**src/rtl/uart_matrix_loader.sv**
```systemverilog
// uart_matrix_loader: parses UART command/payload frames into operand RAM writes and launches the multiply.
// Latency: RAM write strobes and mm_start appear one cycle after the rx_valid byte that causes them.
// Backpressure: none; every rx_valid byte is consumed or dropped. Optional LOADER_CHECKSUM_EN adds a trailing XOR check byte.
module uart_matrix_loader #(
  parameter int N       = 4,
  parameter int ADDR_W  = 4,
  parameter int TIMEOUT = 1023
) (
  input  logic              clk,
  input  logic              rst_n,
  input  logic [7:0]        rx_data,
  input  logic              rx_valid,
  output logic              mem_we,
  output logic              mem_sel,
  output logic [ADDR_W-1:0] mem_addr,
  output logic [7:0]        mem_wdata,
  output logic              mm_start,
  input  logic              mm_done,
  output logic              busy,
  output logic              err,
  output logic              a_loaded,
  output logic              b_loaded
);

  localparam logic [7:0] CMD_A  = 8'hA1;
  localparam logic [7:0] CMD_B  = 8'hB2;
  localparam logic [7:0] CMD_GO = 8'h5A;
  localparam int         TW     = $clog2(TIMEOUT + 1);
  localparam logic [ADDR_W-1:0] LAST_IDX = ADDR_W'(N * N - 1);
  localparam logic [TW-1:0]     TMO_MAX  = TW'(TIMEOUT);
  localparam logic [TW-1:0]     TMO_LAST = TW'(TIMEOUT - 1);

  typedef enum logic [2:0] {
    S_IDLE,
    S_LOAD,
`ifdef LOADER_CHECKSUM_EN
    S_CHECK,
`endif
    S_START,
    S_WAIT
  } state_t;

  state_t            state_q, state_d;
  logic [ADDR_W-1:0] cnt_q, cnt_d;
  logic [TW-1:0]     tmo_q, tmo_d;
  logic              sel_q, sel_d;
  logic              we_q, we_d;
  logic [ADDR_W-1:0] addr_q, addr_d;
  logic [7:0]        wdata_q, wdata_d;
  logic              err_q, err_d;
  logic              a_ld_q, a_ld_d;
  logic              b_ld_q, b_ld_d;
  logic              tmo_fire;
  logic [TW-1:0]     tmo_next;
`ifdef LOADER_CHECKSUM_EN
  logic [7:0]        csum_q, csum_d;
`endif

  // Idle-gap counter: the TIMEOUT-th quiet cycle aborts, a byte in that cycle wins.
  always_comb begin
    tmo_fire = !rx_valid && (tmo_q == TMO_LAST);
    tmo_next = (tmo_q == TMO_MAX) ? tmo_q : tmo_q + 1'b1;
  end

  // Next-state and registered-output decode for the frame parser.
  always_comb begin
    state_d = state_q;
    cnt_d   = cnt_q;
    tmo_d   = tmo_q;
    sel_d   = sel_q;
    we_d    = 1'b0;
    addr_d  = addr_q;
    wdata_d = wdata_q;
    err_d   = err_q;
    a_ld_d  = a_ld_q;
    b_ld_d  = b_ld_q;
`ifdef LOADER_CHECKSUM_EN
    csum_d  = csum_q;
`endif
    case (state_q)
      S_IDLE: begin
        if (rx_valid) begin
          if (rx_data == CMD_A || rx_data == CMD_B) begin
            err_d   = 1'b0;
            cnt_d   = '0;
            tmo_d   = '0;
            sel_d   = (rx_data == CMD_B);
            if (rx_data == CMD_B) b_ld_d = 1'b0;
            else                  a_ld_d = 1'b0;
`ifdef LOADER_CHECKSUM_EN
            csum_d  = rx_data;
`endif
            state_d = S_LOAD;
          end else if (rx_data == CMD_GO) begin
            if (a_ld_q && b_ld_q) state_d = S_START;
            else                  err_d   = 1'b1;
          end
        end
      end
      S_LOAD: begin
        if (rx_valid) begin
          tmo_d   = '0;
          we_d    = 1'b1;
          addr_d  = cnt_q;
          wdata_d = rx_data;
`ifdef LOADER_CHECKSUM_EN
          csum_d  = csum_q ^ rx_data;
`endif
          if (cnt_q == LAST_IDX) begin
`ifdef LOADER_CHECKSUM_EN
            state_d = S_CHECK;
`else
            if (sel_q) b_ld_d = 1'b1;
            else       a_ld_d = 1'b1;
            state_d = S_IDLE;
`endif
          end else begin
            cnt_d = cnt_q + 1'b1;
          end
        end else if (tmo_fire) begin
          err_d   = 1'b1;
          state_d = S_IDLE;
        end else begin
          tmo_d = tmo_next;
        end
      end
`ifdef LOADER_CHECKSUM_EN
      S_CHECK: begin
        if (rx_valid) begin
          tmo_d = '0;
          if (rx_data == csum_q) begin
            if (sel_q) b_ld_d = 1'b1;
            else       a_ld_d = 1'b1;
          end else begin
            err_d = 1'b1;
          end
          state_d = S_IDLE;
        end else if (tmo_fire) begin
          err_d   = 1'b1;
          state_d = S_IDLE;
        end else begin
          tmo_d = tmo_next;
        end
      end
`endif
      S_START: state_d = S_WAIT;
      S_WAIT:  if (mm_done) state_d = S_IDLE;
      default: state_d = S_IDLE;
    endcase
  end

  // State and output registers; reset returns everything to an empty, idle loader.
  always_ff @(posedge clk or negedge rst_n) begin
    if (!rst_n) begin
      state_q <= S_IDLE;
      cnt_q   <= '0;
      tmo_q   <= '0;
      sel_q   <= 1'b0;
      we_q    <= 1'b0;
      addr_q  <= '0;
      wdata_q <= '0;
      err_q   <= 1'b0;
      a_ld_q  <= 1'b0;
      b_ld_q  <= 1'b0;
`ifdef LOADER_CHECKSUM_EN
      csum_q  <= '0;
`endif
    end else begin
      state_q <= state_d;
      cnt_q   <= cnt_d;
      tmo_q   <= tmo_d;
      sel_q   <= sel_d;
      we_q    <= we_d;
      addr_q  <= addr_d;
      wdata_q <= wdata_d;
      err_q   <= err_d;
      a_ld_q  <= a_ld_d;
      b_ld_q  <= b_ld_d;
`ifdef LOADER_CHECKSUM_EN
      csum_q  <= csum_d;
`endif
    end
  end

  // Output map: start pulse and busy fall straight out of the state register.
  always_comb begin
    mem_we    = we_q;
    mem_sel   = sel_q;
    mem_addr  = addr_q;
    mem_wdata = wdata_q;
    mm_start  = (state_q == S_START);
    busy      = (state_q != S_IDLE);
    err       = err_q;
    a_loaded  = a_ld_q;
    b_loaded  = b_ld_q;
  end

endmodule

```
**config.mk**
```make
export PLATFORM = asap7
export DESIGN_NAME = uart_matrix_loader
export DESIGN_NICKNAME = d
export VERILOG_FILES = /design/src/rtl/uart_matrix_loader.sv
export SDC_FILE = /design/constraint.sdc
export NUM_CORES = 1
export LEC_CHECK = 0
export ABC_AREA = 1
export BUFFER_PORTS_ARGS = -buffer_cell BUFx2_ASAP7_75t_R
export CORE_MARGIN = 1.5
export CORE_UTILIZATION = 55
export CORNER = BC
export CTS_BUF_LIST = BUFx2_ASAP7_75t_R BUFx4_ASAP7_75t_R BUFx8_ASAP7_75t_R
export DETAILED_ROUTE_END_ITERATION = 8
export PLACE_DENSITY = 0.77
export SYNTH_ARGS = -nofsm -noshare
export SYNTH_HDL_FRONTEND = slang
export SYNTH_SLANG_ARGS = --single-unit
```
**constraint.sdc**
```tcl
# times in ps, capacitances in fF
create_clock -name clk -period 375 [get_ports clk]
set_input_delay 56.25 -clock clk [delete_from_list [all_inputs] [get_ports clk]]
set_output_delay 56.25 -clock clk [all_outputs]
set_load 2 [all_outputs]
```
==> results_dict.tcl, run 1 <==
set metrics [dict create \
    cts_setup_buffers 0 \
    synth_warnings 1 \
    critPathLaunchType "register" \
    drt-initial-drc-count 57 \
    totalWireLength_um 574 \
    netlist_instances 270 \
    worst-path-max-fanout 11 \
    worstRegToRegCells 8 \
    power_density_mw_per_mm2 14690 \
    wl_per_cell_um 1.476 \
    htreeDepth 2 \
    syn_area_um2 35.50 \
    cts_hold_buf 0 \
    yosys.area.top_type_share_pct 35.24 \
    cts_resized 0 \
    period_share_pct 77.02 \
    cts_tree "built" \
    status "finished, final reports clean" \
    layout-drive-gt1-share_pct 27.79 \
    clk_path_buf_depth 2 \
    rsz0062_at_grt "false" \
    setup_viol 0 \
    ys_seq_area_share_pct 35.24 \
    max-vdd-ir-drop_mv 3.774 \
    area_growth_syn_to_layout_pct 13.22 \
    gp_congestion 0.5322 \
    power.leakage_nw 19.98 \
    r2r_slack_ps 86 \
    rows 29 \
    vias 2287 \
    dp_hpwl_um 457 \
    dr.pass1.iters 3 \
    critPathArrivalTime_ps 314 \
    placed_area_um2 39.63 \
    synth_most_common_cell "INVx1" \
    hp-class "primary input to register" \
    portBuffers 30 \
    grt_pass1_vias 2128 \
    setup_tns_ps 0 \
    synth_xor_xnor_area_share_pct 0.4517 \
    dieArea_um2 121.7 \
    route.detailed.drc 0 \
    gr-usage-all-layers_pct 6.106 \
    maxSlewViolCount 0 \
    cts.clk_slew.worst_paths_ps 27 \
    final_hold_viol_count 0 \
    maxCapViolCount 0 \
    synth_simple_gate_area_share_pct 38.77 \
    clock-sinks 33 \
    worstSetupPathType "register to register" \
    insertion_delay_ps 40 \
    overflow 0 \
    netlist_top_cells_count "INVx1 (44), DFFASRHQNx1 (33), NAND2x1 (31)" \
    fmax_mhz 3462 \
    grt_max_degree 34 \
    async_flop_share_pct 100.0 \
    core_um2 62.58 \
    pin_count 31 \
    whs_path_depth 2 \
    r2r_start "state_q[1]$_DFFE_PN0P_" \
    die_h_um 11.03 \
    antenna_cells 0 \
    hp-start "rx_data[0]" \
    max_slew_margin_pct 66.19 \
    worst_setup_path_end_kind "register" \
    ys_ff_latch 33 \
    min_to "mem_wdata[0]$_DFFE_PN0P_" \
    stdcell_area_um2 40.20 \
    grt_pass1_wl_um 979 \
    cts_made_buffers 5 \
    die-width_um 11.03 \
    crit_required_ps 400 \
    ys_top_cells_by_area "DFFASRHQNx1 (35%), NAND2x2 (10%), NAND2x1 (7.6%)" \
    synth.avg_cell_area_um2 0.1315 \
    worstMarginPinSlew_ps 108.2 \
    postRouteAntennaNets 0 \
    synth_comb_area_leader "simple AND/OR/NAND/NOR gates" \
    initial_utilization_pct 56.73 \
    finalClockSkew_ps 4.635 \
    synth.distinct_cells 31 \
    clock-root-buffer "BUFx2" \
    final_cells 389 \
    final_nets 342 \
    synth_compound_area_share_pct 14.78 \
    routed_via_density 5.879 \
    dpl.cell_count 381 \
    synth_adder_area_share_pct 0 \
    worstReg2RegEnd "tmo_q[6]$_DFFE_PN0P_" \
    ys.flop_type "DFFASRHQNx1" \
    final_core_util_pct 64.24 \
    synth_largest_area_cell "DFFASRHQNx1" \
    min_period_ps 288.8 \
]
[worst max-delay path by stage]
stage,from,to,slack [ps],depth (start not counted)
after floorplan,tmo_q[0]$_DFFE_PN0P_,tmo_q[7]$_DFFE_PN0P_,185,9
after global placement,rx_valid,tmo_q[8]$_DFFE_PN0P_,94,9
after detailed placement,rx_valid,tmo_q[9]$_DFFE_PN0P_,91,9
after CTS,state_q[1]$_DFFE_PN0P_,tmo_q[6]$_DFFE_PN0P_,88,8
after global routing,state_q[1]$_DFFE_PN0P_,tmo_q[4]$_DFFE_PN0P_,78,8
final,state_q[1]$_DFFE_PN0P_,tmo_q[6]$_DFFE_PN0P_,86,8
[power breakdown]
group,internal (mW),switching (mW)
clock,0.0215,0.0494
combinational,0.122,0.212
sequential,0.152,0.0343
total,0.295,0.295
[worst max-delay path, cell delays in order (launching register included)]
cell	delay, ps
DFFASRHQNx1	69
AND2x4	32
NAND2x2	12
AND2x4	15
OAI21x1	34
AOI21x1	53
BUFx3	35
NAND2x2	11
NAND2x2	8
[placed cells by master (no fill, tap or decap), types with 3 or more instances in the layout]
cell type     n
INVx1        44
BUFx2        35
DFFASRHQNx1  33
TIEHIx1      33
NAND2x1      31
NAND2x2      25
NOR2x1       23
AND3x1       19
OAI21x1      17
AO21x1       16
AOI21x1      11
NOR2x2        8
NAND3x1       6
INVx2         5
AND2x2        4
OA21x2        4
NOR3x1        3
[metal layers]
metal	up-vias	wire (um)	global-route usage, %	share of wire, %
M7	-	0	0	0
M6	0	0	0	0
M5	0	25	1.957	4.4
M4	24	48	2.123	8.4
M3	101	268	11.35	47
M2	1248	232	14.43	40
M1	914	-	-	-
[sequential cells by signal (all words and copies together), names as in the netlist]
name,cells
a_loaded,1
tmo_q,10
cnt_q,4
state_q,2
b_loaded,1
mem_addr,4
mem_we,1
err,1
mem_wdata,8
mem_sel,1
[cells by family after synthesis]
group	Yosys count
AOI/OAI and AO/OA	49
xor gates and xnor gates	1
buffers and inverters	62
DFF	33
other	1
and+or+nand+nor	124
[cell type report]
type	count	area (um^2)
Sequential cell	33	12.51
Timing Repair Buffer	31	2.274
Clock buffer	5	0.3645
Multi-Input combinational cell	174	19.17
Clock inverter	3	0.2041
Fill cell	368	22.38
Tap cell	58	1.691
Inverter	52	2.537
Tie cell	33	1.443
[per-stage QoR]
stage	hold slack, ps	total power, mW	setup slack, ps
2_1_floorplan	38.15	0.4900	184.7
3_3_place_gp	39.15	0.5229	93.92
3_5_place_dp	39.82	0.5256	91.14
4_1_cts	30.02	0.5948	88.19
5_1_grt	28.34	0.6171	78.16
6_report	29.40	0.5905	86.18
No activity file was read; power rests on OpenSTA's default activity.
==> run 2, diff against run 1 <==
--- a/config.mk
+++ b/config.mk
@@ -5,14 +5,14 @@
 export SDC_FILE = /design/constraint.sdc
 export NUM_CORES = 1
 export LEC_CHECK = 0
-export ABC_AREA = 1
+export ABC_AREA = 0
 export BUFFER_PORTS_ARGS = -buffer_cell BUFx2_ASAP7_75t_R
 export CORE_MARGIN = 1.5
-export CORE_UTILIZATION = 55
+export CORE_UTILIZATION = 54
 export CORNER = BC
 export CTS_BUF_LIST = BUFx2_ASAP7_75t_R BUFx4_ASAP7_75t_R BUFx8_ASAP7_75t_R
 export DETAILED_ROUTE_END_ITERATION = 8
-export PLACE_DENSITY = 0.77
+export PLACE_DENSITY = 0.8
 export SYNTH_ARGS = -nofsm -noshare
 export SYNTH_HDL_FRONTEND = slang
 export SYNTH_SLANG_ARGS = --single-unit
==> constraint.sdc (replaced) <==
# times in ps, capacitances in fF
create_clock -name clk -period 250 [get_ports clk]
set_input_delay 37.5 -clock clk [delete_from_list [all_inputs] [get_ports clk]]
set_output_delay 37.5 -clock clk [all_outputs]
set_load 2 [all_outputs]
==> results_dict.tcl, run 2 <==
set metrics [dict create \
    synth.avg_cell_area_um2 0.1392 \
    critPathLaunchType "register" \
    finalClockSkew_ps 3.098 \
    area_growth_syn_to_layout_pct 16.85 \
    ys_ff_latch 33 \
    worstRegToRegCells 5 \
    netlist_top_cells_count "DFFASRHQNx1 (33), INVx1 (33), AO21x1 (17)" \
    finalPower_mw 0.8440 \
    layout_setup_ws_ps 42.05 \
    cts_setup_buffers 0 \
    crit_slowest_cell "DFFASRHQNx1" \
    status "finished, final reports clean" \
    grt_pass1_vias 1823 \
    max_stage_delay_ps 67 \
    fillers 280 \
    cp_cell_sequence "AND2x2 > INVx2 > BUFx2" \
    maxCapViolCount 0 \
    drt-initial-drc-count 52 \
    most-common-layout-cells "BUFx2 (35), INVx1 (33), DFFASRHQNx1 (33), TIEHIx1 (33), AO21x1 (17)" \
    route.detailed.drc 0 \
    ys_seq_area_share_pct 43.42 \
    ys_top_cells_by_area "DFFASRHQNx1 (43%), AO21x1 (5.2%), INVx1 (5.0%)" \
    die-width_um 10.30 \
    cts.clk_slew.worst_paths_ps 21 \
    power_density_mw_per_mm2 25070 \
    worstSetupPathType "register to output pin" \
    final_hold_viol_count 0 \
    async_flop_share_pct 100.0 \
    cts_made_buffers 5 \
    gr-usage-all-layers_pct 6.031 \
    grt_max_degree 34 \
    antenna_cells 0 \
    cts_resized 0 \
    maxSlewViolCount 0 \
    dieArea_um2 106.2 \
    syn_area_um2 28.81 \
    period_share_pct 83.18 \
    largest_reg_flops 10 \
    totalWireLength_um 501 \
    crit_required_ps 213 \
    seq_power_share_pct 38.3 \
    synth_warnings 1 \
    max_slew_margin_pct 65.05 \
    clock-root-buffer "BUFx2" \
    power.leakage_nw 15.25 \
    setup_tns_ps 0 \
    initial_utilization_pct 56.30 \
    worst-path-max-fanout 9 \
    dp_hpwl_um 389.7 \
    pin_count 31 \
    core_um2 51.18 \
    gp_congestion 0.5173 \
    pwr-share-comb_pct 46.4 \
    max-vdd-ir-drop_mv 4.544 \
    largest-register "tmo_q" \
    worstMarginPinSlew_ps 111.9 \
    synth.distinct_cells 37 \
    swShare_pct 40.28 \
    overflow 0 \
    cts_tree "built" \
    htreeDepth 2 \
    yosys.area.top_type_share_pct 43.42 \
    synth_largest_area_cell "DFFASRHQNx1" \
    post-place-ws_ps 50.14 \
    p_sw_mw 0.3400 \
    grt_pass1_wl_um 847 \
    hp-class "primary input to asynchronous set/reset pin" \
    final_core_util_pct 65.78 \
    ys.flop_type "DFFASRHQNx1" \
    rows 26 \
    clk_path_buf_depth 2 \
    final_common_cell "BUFx2" \
    fmax_mhz 4809 \
    critPathArrivalTime_ps 170 \
    layout-drive-gt1-share_pct 29.59 \
    routed_via_density 6.295 \
    portBuffers 30 \
    postRouteAntennaNets 0 \
    final_cells 319 \
    insertion_delay_ps 38 \
    p_int_mw 0.5040 \
    setup_viol 0 \
    clock-sinks 33 \
    rsz0062_at_grt "false" \
    final_nets 278 \
    netlist_instances 207 \
    wl_per_cell_um 1.571 \
    dpl.cell_count 311 \
    worst_setup_path_end_kind "output pin" \
    path_depth 3 \
    critPathTopFamily "flip-flops" \
    die_h_um 10.30 \
    cts_hold_buf 0 \
    vias 2008 \
    p_clk_share_pct 15.3 \
    min_period_ps 208.0 \
    cp_num_buf_inv 2 \
    dr.pass1.iters 3 \
]
-- run 2: worst paths after layout --
| kind | start | to | slack, ps |
|---|---|---|---|
| setup / recovery | state_q[1]$_DFFE_PN0P_ | busy | 42 |
| hold / removal | rst_n | tmo_q[3]$_DFFE_PN0P_ | 12 |
| setup reg to reg | state_q[1]$_DFFE_PN0P_ | state_q[0]$_DFFE_PN0P_ | 46 |
| hold reg to reg | mem_addr[0]$_DFFE_PN0P_ | mem_addr[0]$_DFFE_PN0P_ | 40 |
| max in group asynchronous | rst_n | tmo_q[8]$_DFFE_PN0P_ | 210 |
| min in group clk | rx_data[5] | mem_wdata[5]$_DFFE_PN0P_ | 24 |
-- run 2: cell families (layout without fill, tap and decap cells) --
family                    after synthesis  in the layout  synth area share (%)
DFF                                    33             33                 43.42
other                                   1             33                0.1518
and+or+nand+nor                        66             66                 22.17
AOI/OAI and AO/OA                      58             58                 23.84
buffers and inverters                  48             76                 9.818
xor gates and xnor gates                1              1                0.6073
-- run 2: area by class of cell --
| class | count | area [um^2] | share of cell area (%) |
|---|---|---|---|
| tie | 33 | 1.443 | 4.288 |
| clock inverter | 1 | 0.05832 | 0.1732 |
| tap | 52 | 1.516 | 4.504 |
| clock buffer | 7 | 0.7144 | 2.122 |
| sequential | 33 | 12.51 | 37.16 |
| multi-input combinational | 125 | 13.43 | 39.89 |
| timing repair buffer | 31 | 2.274 | 6.756 |
| inverter | 37 | 1.720 | 5.110 |
-- run 2: power by group through the flow --
| stage | clock network (mW) | logic (mW) | registers [mW] |
|---|---|---|---|
| after floorplan | 0 | 0.361 | 0.295 |
| after detailed placement | 0 | 0.393 | 0.329 |
| after global routing | 0.137 | 0.412 | 0.329 |
| final | 0.129 | 0.392 | 0.323 |
| after global placement | 0 | 0.391 | 0.328 |
| after CTS | 0.131 | 0.394 | 0.323 |
-- run 2: layer usage --
| metal | up-vias | wire length [um] | GRT usage [%] |
|---|---|---|---|
| M7 | - | 0 | 0 |
| M6 | 0 | 0 | 0 |
| M5 | 0 | 24 | 2.385 |
| M4 | 26 | 48 | 2.158 |
| M3 | 110 | 230 | 10.80 |
| M2 | 1083 | 197 | 14.26 |
| M1 | 789 | - | - |
-- run 2: through the flow --
step	cell area [um^2]	hold slack, ps
after floorplan	30.21	20.60
after global placement	32.89	39.93
after detailed placement	32.89	39.92
after CTS	33.67	15.86
after global routing	33.67	14.60
final	33.67	12.08
